--- config.mk ---
export PLATFORM = asap7
export DESIGN_NAME = register_16
export DESIGN_NICKNAME = d
export VERILOG_FILES = /design/src/rtl/register_pkg.sv /design/src/rtl/register_bit.sv /design/src/rtl/register_16.sv
export SDC_FILE = /design/constraint.sdc
export NUM_CORES = 1
export LEC_CHECK = 0
export BUFFER_PORTS_ARGS = -buffer_cell BUFx2_ASAP7_75t_R
export CORE_MARGIN = 1
export CORE_UTILIZATION = 44
export CORNER = BC
export DETAILED_ROUTE_END_ITERATION = 16
export PLACE_DENSITY = 0.86
export RECOVER_POWER = 25
export SYNTH_ARGS = -nofsm -noshare
export SYNTH_HDL_FRONTEND = slang
export SYNTH_SLANG_ARGS = --single-unit
--- constraint.sdc ---
# times in ps, capacitances in fF
create_clock -name clk -period 85 [get_ports clk]
set_clock_uncertainty 10 [all_clocks]
set_input_delay 8.5 -clock clk [delete_from_list [all_inputs] [get_ports clk]]
set_output_delay 8.5 -clock clk [all_outputs]
set_load 1 [all_outputs]
--- src/rtl/register_pkg.sv ---
// Shared definitions for the datapath registers: default word width, word type and reset word.
package register_pkg;

    localparam int WORD_WIDTH = 16;

    typedef logic [WORD_WIDTH-1:0] word_t;

    localparam word_t WORD_RESET = 16'h0000;

endpackage : register_pkg

--- src/rtl/register_bit.sv ---
// One-bit storage cell: synchronous active-high reset to RESET_VALUE, load-enabled capture of d.
module register_bit #(
    parameter logic RESET_VALUE = 1'b0
) (
    input  logic clk,
    input  logic reset,
    input  logic load,
    input  logic d,
    output logic q
);

    logic r_q;

    always_ff @(posedge clk) begin
        if (reset) begin
            r_q <= RESET_VALUE;
        end else if (load) begin
            r_q <= d;
        end
    end

    assign q = r_q;

endmodule : register_bit

--- src/rtl/register_16.sv ---
// Generic WIDTH-bit datapath register built from register_bit cells.
// Define REGISTER_PARITY_EN to add a registered even-parity output (parity_out).
module register_16
    import register_pkg::*;
#(
    parameter int               WIDTH       = WORD_WIDTH,
    parameter logic [WIDTH-1:0] RESET_VALUE = WIDTH'(WORD_RESET)
) (
    input  logic             clk,
    input  logic             reset,
    input  logic             load,
    input  logic [WIDTH-1:0] data_in,
`ifdef REGISTER_PARITY_EN
    output logic             parity_out,
`endif
    output logic [WIDTH-1:0] data_out
);

    logic [WIDTH-1:0] w_q;

    if (WIDTH < 1 || WIDTH > 64) begin : g_bad_width
        $error("register_16: WIDTH must be in 1..64");
    end

    for (genvar i = 0; i < WIDTH; i++) begin : g_bit
        register_bit #(
            .RESET_VALUE (RESET_VALUE[i])
        ) u_bit (
            .clk   (clk),
            .reset (reset),
            .load  (load),
            .d     (data_in[i]),
            .q     (w_q[i])
        );
    end

    assign data_out = w_q;

`ifdef REGISTER_PARITY_EN
    // Parity is computed from the incoming word so it lands on the same edge as data_out.
    logic r_parity;

    always_ff @(posedge clk) begin
        if (reset) begin
            r_parity <= ^RESET_VALUE;
        end else if (load) begin
            r_parity <= ^data_in;
        end
    end

    assign parity_out = r_parity;
`endif

`ifndef SYNTHESIS
    always_ff @(posedge clk) begin
        if (!reset) begin
            assert (!$isunknown(load)) else $error("register_16: X/Z on load while reset is low");
        end
    end
`endif

endmodule : register_16

Word level (Yosys, flattened, before mapping):

Cells that the tools add are included.

* flip-flop bits (word level): 16
* input port bits: 19
* output and inout bits: 16

Longest topological paths before layout:

Gate-level depths: netlist of run 1.

* depth after elaboration: 0
* depth in mapped cells: 3

Modules after synthesis:

Synthesis of run 1 repeated with hierarchy kept, for this count alone.

* cells, all modules: 80
* area total of the unflattened synthesis: 10.031 µm²

By module, submodules not included
* register_bit: times used 16, cells each 5, area an instance 0.627 µm², seq. area each 0.292 µm²

Worst setup path after synthesis of run 1:

No wires, ideal clock.

* path kind: flip-flop to flip-flop
* start: reg g_bit[10].u_bit.q (netlist name)
* end: reg g_bit[10].u_bit.r_q
* data arrival time: 66.0 ps
* slack: -6.1 ps
* cell stages (with the launch flop): 3
* buffers on the path: 0
* cell sequence: DFFHQNx1 OR2x4 AOI21x1

RTL lines
* to (signal assigned): line register_bit.sv:16 `r_q <= RESET_VALUE;`
* to (signal assigned): line register_bit.sv:18 `r_q <= d;`
* to (decl): line register_bit.sv:12 `logic r_q;`

Worst setup path in the final report of run 1:

* start: reg g_bit[7].u_bit.r_q
* end: out data_out[7]

RTL lines
* from (decl): line register_bit.sv:12
* from (signal assigned): line register_bit.sv:16
* from (signal assigned): line register_bit.sv:18
* to (decl): line register_16.sv:16 `output logic [WIDTH-1:0] data_out`

No word-level cell between the ends.

==> implementation parameters, run 1 <==
Parameter                              Value

Layout
  Number of standard cells in the layout, taps in and fillers out    between 150 and 200
  Total of fill cells in the finished design    150
  Post-Layout Inst Area    between 15 and 20 sq um
  Total number of nets in the final design    179
  Final core utilization    between 60% and 70%
  Max FFs per register    16
  Most common library cell in the layout ignoring fill and taps    BUFx2_ASAP7_75t_R
  Top library cells by usage in the layout, fill and taps aside    BUFx2_ASAP7_75t_R, BUFx3_ASAP7_75t_R
  P&R area growth vs syn    47.8%
  Layout cell share with drive strength beyond 1    around 60%
  Diode insertion count for antenna repair    0

Synth
  Cell Area, Synth    approximately 12 sq um
  Mean Syn Cell Area    approximately 0.12 sq um
  Post-Syn Nets    120
  Post-synthesis adder-cell area fraction    0%
  Area fraction in compound gates after synthesis    15.6%
  Proportion of synthesized chip area in sequential cells    39.0%
  Dominant combinational cell family by area after synthesis    simple AND/OR/NAND/NOR gates
  Xor/xnor share of the synthesized area    0%
  Count of distinct cell types in the synthesized netlist    9
  Basic-gate share of the synthesized area counting and, or, nand and nor cells    a little under a quarter
  Number of warnings reported in the yosys synthesis log    1
  Cell count after synthesis    ~100
  Synth Register Bits    16

Routing
  Post-route DRC    0
  Routed vias    895
  Count of antenna-violating nets left after detailed routing    0
  Avg Vias per Cell    4.54
  Routed wire length per instance    around 1.1 um
  Iteration-0 DRC count of the detailed router    4
  Count of TritonRoute iterations in the first routing pass    2
  Total routed wirelength    213 um

Run
  Max-cap viol count    0

Placement
  Post-DP HPWL    about 150 um
  Setup Slack @ Placement    -11.2 ps
  RD Place Congestion    about 0.46
  Total cell area at the placement stage    ~14 sq um
  Placed insts    approximately 160
  Count of input and output buffers    34

Clocking
  CTS H-tree lvls    1
  Clock network latency to the later pin of the worst-skew pair    around 32 ps
  Clock root buffer    BUFx2_ASAP7_75t_R
  Number of buffers created by CTS    3
  Number of buffers on the longest clock path    2
  CTS tree    done
  Number of sinks on the clock net    16
  Clock edge transition at the registers on the reported setup and hold paths    approximately 21 ps

Floorplan
  Die area    between 50 and 60 sq um
  Initial standard-cell utilization of the core    45.0%
  Vertical die dimension    7.21 um
  FP Rows    19
  Top-level I/O count    35
  Die outline width    a little over 7 um
  Core Area    between 20 and 30 sq um

Worst setup path
  End of the critical path    data_out[7]
  Worst reg2reg startpoint    g_bit[9].u_bit.q$_SDFFE_PP0P_
  Signal arrival time at the worst endpoint    roughly 96 ps
  Crit path max fanout    2
  Critical Path Start Type    register
  Register-to-register setup slack    -14 ps
  Endpoint type of the worst setup path    output port
  Required time at the endpoint of the critical path    around 67 ps
  Endpoint of the most critical register-to-register path    g_bit[9].u_bit.q$_SDFFE_PP0P_
  Path type of the worst setup path    reg2out
  Depth of the worst register-to-register path    3
  Source of the critical timing path    g_bit[7].u_bit.q$_SDFFE_PP0P_

Timing
  Slack of the critical path    -29.1 ps
  Count of endpoints failing setup in the final report    18
  Final setup TNS    -458 ps
  RSZ-0062 raised after global routing    yes
  Slew HR    92.3%
  Tcrit/Tclk final    134%
  Highest Clock Rate    about 8800 MHz
  Minimum period implied by the final worst setup slack    roughly 110 ps
  Number of pins exceeding their max-slew limit in the final report    0
  Actual slew at the worst max-slew pin    between 20 and 25 ps
  Number of hold violations in the final report    0
  Hold WS    1.49 ps

Global route
  GR M3 Demand/Resource    between 10% and 20%
  Global-route M4 utilization    under 10%
  Overall global routing resource usage    5.44%
  Maximum number of pins on one net before global-route repair    18
  First-pass GRT wire length    between 300 and 400 um
  Most crowded layer after global routing    M3
  Vias in the first global route    around 1000
  Global routing M2 resource utilization    around 8.9%
  Aggregate global routing overflow    0

Pwr
  Worst supply voltage drop on vdd    between 20000 and 25000 uV
  Pwr per Cell Area    about 36000 nW/um^2
  Static leakage    ~11 nW
  Power consumption    633 uW

Status
  Outcome    complete, but fails checks
  Violated checks    setup timing

Min path
  Classification of the worst-slack hold path    in2reg
[where the power goes]
group	internal [mW]	switching [mW]
Clock	0.0761	0.0918
Sequential	0.298	0.00843
Combinational	0.0944	0.0637
Total	0.469	0.164
[synthesized netlist by cell type]
library cell / number / area share [%]
AOI21x1_ASAP7_75t_R: 16 / 16
BUFx2_ASAP7_75t_R: 16 / 9.8
DFFHQNx1_ASAP7_75t_R: 16 / 39
INVx1_ASAP7_75t_R: 16 / 5.9
NAND2x1_ASAP7_75t_R: 16 / 12
OR2x2_ASAP7_75t_R: 14 / 10
BUFx6f_ASAP7_75t_R: 4 / 4.9
OR2x4_ASAP7_75t_R: 2 / 2.0
BUFx4f_ASAP7_75t_R: 1 / 0.98
[critical path, cell delays in order (launching register included)]
cell	delay, ps
DFFHQNx1_ASAP7_75t_R	42
INVx1_ASAP7_75t_R	8
BUFx3_ASAP7_75t_R	13
[cell families (layout without fill, tap and decap cells)]
logic type,Yosys count,in the layout
compound gates,16,16
buf+inv,37,95
flops,16,16
simple gates,32,32
[per-layer routing]
layer  share of wire [%]  routed length [um]
M7                     0                   0
M6                     0                   0
M5                    13                  27
M2                    30                  64
M3                    49                 104
M4                   7.5                  16
[how the worst min path moves through the flow]
stage	slack [ps]	cells after the start	endpoint	start
floorplan	1	2	g_bit[0].u_bit.q$_SDFFE_PP0P_	data_in[0]
global placement	14	3	g_bit[1].u_bit.q$_SDFFE_PP0P_	data_in[1]
detailed placement	14	3	g_bit[3].u_bit.q$_SDFFE_PP0P_	data_in[3]
CTS	1	4	g_bit[3].u_bit.q$_SDFFE_PP0P_	load
global route	1	4	g_bit[13].u_bit.q$_SDFFE_PP0P_	load
finish	1	4	g_bit[13].u_bit.q$_SDFFE_PP0P_	load
[what timing repair did]
item | CTS | global route
cloned | 0 | 0
hold buffers | 35 | 0
endpoints found under the setup margin | 18 | 29
setup buffers | 2 | 0
hold endpoints to repair | 16 | 0
pin swaps | 1 | 1
resized for setup | 16 | 0
[final cells by class]
type	instances	area [sq um]	share of cell area, %
clock buffer	4	0.335	1.90
sequential	16	4.67	26.4
multi-input combinational	48	4.84	27.4
timing repair buffer	75	6.02	34.1
tap	38	1.11	6.27
inverter	16	0.700	3.96
No activity file was read; power rests on OpenSTA's default activity.
==> run 2, diff against run 1 <==
GPL_TIMING_DRIVEN = 0   (was unset)
==> run 2 against run 1 <==
  * The run still ends with setup timing unresolved
  * Utilization is 0.44 points higher
  * Design area up 0.66%
  * Critical endpoint is now data_out[9]
  * Largest power group unchanged
  * Wire length is 4.2% higher
  * Via count rose by 2.6%
  * Clock power is essentially flat
  * Non-clock buffer count increased by 1
  * Setup slack got worse by 0.20 ps
  * Hold slack got worse by 0.12 ps
  * Clock-buffer cell count unchanged
  * Total power is 0.20% higher
  * Largest cell class unchanged
==> implementation parameters, run 2 (synthesis results as in run 1) <==
Parameter                              Value

Clocking
  Clock root buffer    BUFx2_ASAP7_75t_R
  Clock network latency to the later pin of the worst-skew pair    32 ps (about the same)
  CTS H-tree lvls    1 (unchanged)
  Clock edge transition at the registers on the reported setup and hold paths    21 ps (about the same)
  CTS tree    done
  Number of sinks on the clock net    16 (unchanged)
  Number of buffers created by CTS    3 (unchanged)
  Number of buffers on the longest clock path    2 (unchanged)

Pwr
  Static leakage    11.3 nW (+0.60%)
  Pwr per Cell Area    35600 nW/um^2 (-0.46%)
  Power consumption    634 uW (+0.20%)
  Worst supply voltage drop on vdd    17600 uV (-19%)

Global route
  First-pass GRT wire length    381 um (+5.0%)
  Overall global routing resource usage    5.76% (+0.33 points)
  Vias in the first global route    1023 (+1.8%)
  Aggregate global routing overflow    0 (unchanged)
  Maximum number of pins on one net before global-route repair    11 (-7)

Routing
  Total routed wirelength    222 um (+4.2%)
  DR WL M3    110 um (+5.8%)
  Routed vias    918 (+2.6%)
  Count of antenna-violating nets left after detailed routing    0 (unchanged)
  Routed wire length per instance    1.12 um (+3.7%)
  Length of routed M4 wiring    19 um (+19%)
  Avg Vias per Cell    4.64 (+2.1%)
  Count of TritonRoute iterations in the first routing pass    2 (unchanged)
  Total routed wire length on the M2 layer    67 um (+4.7%)
  Iteration-0 DRC count of the detailed router    20 (+16)
  Post-route DRC    0 (unchanged)

Floorplan
  Top-level I/O count    35 (unchanged)
  Initial standard-cell utilization of the core    45.0% (unchanged)
  Vertical die dimension    7.21 um (unchanged)
  Die outline width    7.21 um (unchanged)
  FP Rows    19 (unchanged)
  Die area    52.0 sq um (unchanged)
  Core Area    26.6 sq um (unchanged)

Placement
  Total cell area at the placement stage    15.6 sq um (+8.4%)
  Count of input and output buffers    33 (-2.9%)
  RD Place Congestion    0.457 (-1.6%)
  Post-DP HPWL    159 um (+6.3%)
  Setup Slack @ Placement    -14.0 ps (-2.81 ps)

Layout
  Sequential standard cell area    4.67 sq um (unchanged)
  Top library cells by usage in the layout, fill and taps aside    BUFx2_ASAP7_75t_R, BUFx3_ASAP7_75t_R
  Most common library cell in the layout ignoring fill and taps    BUFx2_ASAP7_75t_R
  Layout cell share with drive strength beyond 1    60.0% (+0.25 points)
  Diode insertion count for antenna repair    0 (unchanged)
  Max FFs per register    16 (unchanged)
  Final core utilization    66.9% (+0.44 points)
  Total number of nets in the final design    180 (+0.56%)
  Post-Layout Inst Area    17.8 sq um (+0.66%)
  Area of combinational cells with multiple inputs    4.84 sq um (unchanged)
  P&R area growth vs syn    48.8%
  Total of fill cells in the finished design    136 (-9.3%)

Worst setup path
  Required time at the endpoint of the critical path    67 ps (about the same)
  Signal arrival time at the worst endpoint    96 ps (about the same)
  Crit path max fanout    2 (unchanged)
  Critical Path Start Type    register
  Path type of the worst setup path    reg2out
  Endpoint type of the worst setup path    output port

Status
  Outcome    complete, but fails checks
  Violated checks    setup timing

Timing
  Highest Clock Rate    8750 MHz (-0.18%)
  Tcrit/Tclk final    134% (+0.24 points)
  Slack of the critical path    -29.3 ps (-0.202 ps)
  Final setup TNS    -462 ps (-4.30 ps)
  Minimum period implied by the final worst setup slack    114 ps (+0.202 ps)
  Count of endpoints failing setup in the final report    20 (+2)
  Number of hold violations in the final report    0 (unchanged)
  RSZ-0062 raised after global routing    yes
  Actual slew at the worst max-slew pin    29.6 ps (+4.91 ps)
  Slew HR    90.7% (-1.5 points)
  Number of pins exceeding their max-slew limit in the final report    0 (unchanged)

Min path
  Classification of the worst-slack hold path    in2reg

Run
  Max-cap viol count    0 (unchanged)
-- run 2: worst paths after layout --
path                                    endpoint                            from  cells after the start  slack, ps
setup reg to reg   g_bit[9].u_bit.q$_SDFFE_PP0P_   g_bit[9].u_bit.q$_SDFFE_PP0P_                      3        -16
setup / recovery                     data_out[9]   g_bit[9].u_bit.q$_SDFFE_PP0P_                      2        -29
hold / removal    g_bit[12].u_bit.q$_SDFFE_PP0P_                     data_in[12]                      5          1
hold reg to reg   g_bit[12].u_bit.q$_SDFFE_PP0P_  g_bit[12].u_bit.q$_SDFFE_PP0P_                      2         38
-- run 2: metrics by stage --
stage / hold slack (ps) / instances
final: 1.37 / 198
after global routing: 1.09 / 198
after floorplan: 1.43 / 101
after global placement: 9.99 / 172
after detailed placement: 10.3 / 172
after CTS: 0.929 / 198
-- run 2: power by group --
group          internal, mW  leakage [nW]  switching [mW]
registers             0.299          2.59         0.00830
clock network        0.0761         0.217          0.0904
logic                0.0958          8.49          0.0649
-- run 2: critical path: stages (launching register included) --
cell and delay, ps:
DFFHQNx1_ASAP7_75t_R 42, INVx1_ASAP7_75t_R 8, BUFx3_ASAP7_75t_R 13
-- run 2: timing repair --
action                     CTS  global route
setup buffers                2             0
gates resized for setup     16             0
hold endpoints to repair    16             0
setup endpoints to repair   19            30
hold buffers                36             0
pin swaps                    0             0
gates cloned                 0             0
-- run 2: final cells by class --
| type | count | share of cell area (%) |
|---|---|---|
| multi-input combinational | 48 | 27.2 |
| clock buffer | 4 | 1.89 |
| sequential | 16 | 26.2 |
| tap | 38 | 6.23 |
| timing repair buffer | 71 | 30.6 |
| inverter | 16 | 3.93 |
| buffer | 5 | 3.93 |
-- run 2: per-layer routing --
| layer | track usage, % | share of wire (%) | vias to the layer above |
|---|---|---|---|
| M1 | - | - | 399 |
| M7 | 0 | 0 | - |
| M6 | 0 | 0 | 0 |
| M2 | 9.49 | 30 | 443 |
| M4 | 1.72 | 8.6 | 25 |
| M5 | 4.78 | 11 | 0 |
| M3 | 12.3 | 50 | 51 |
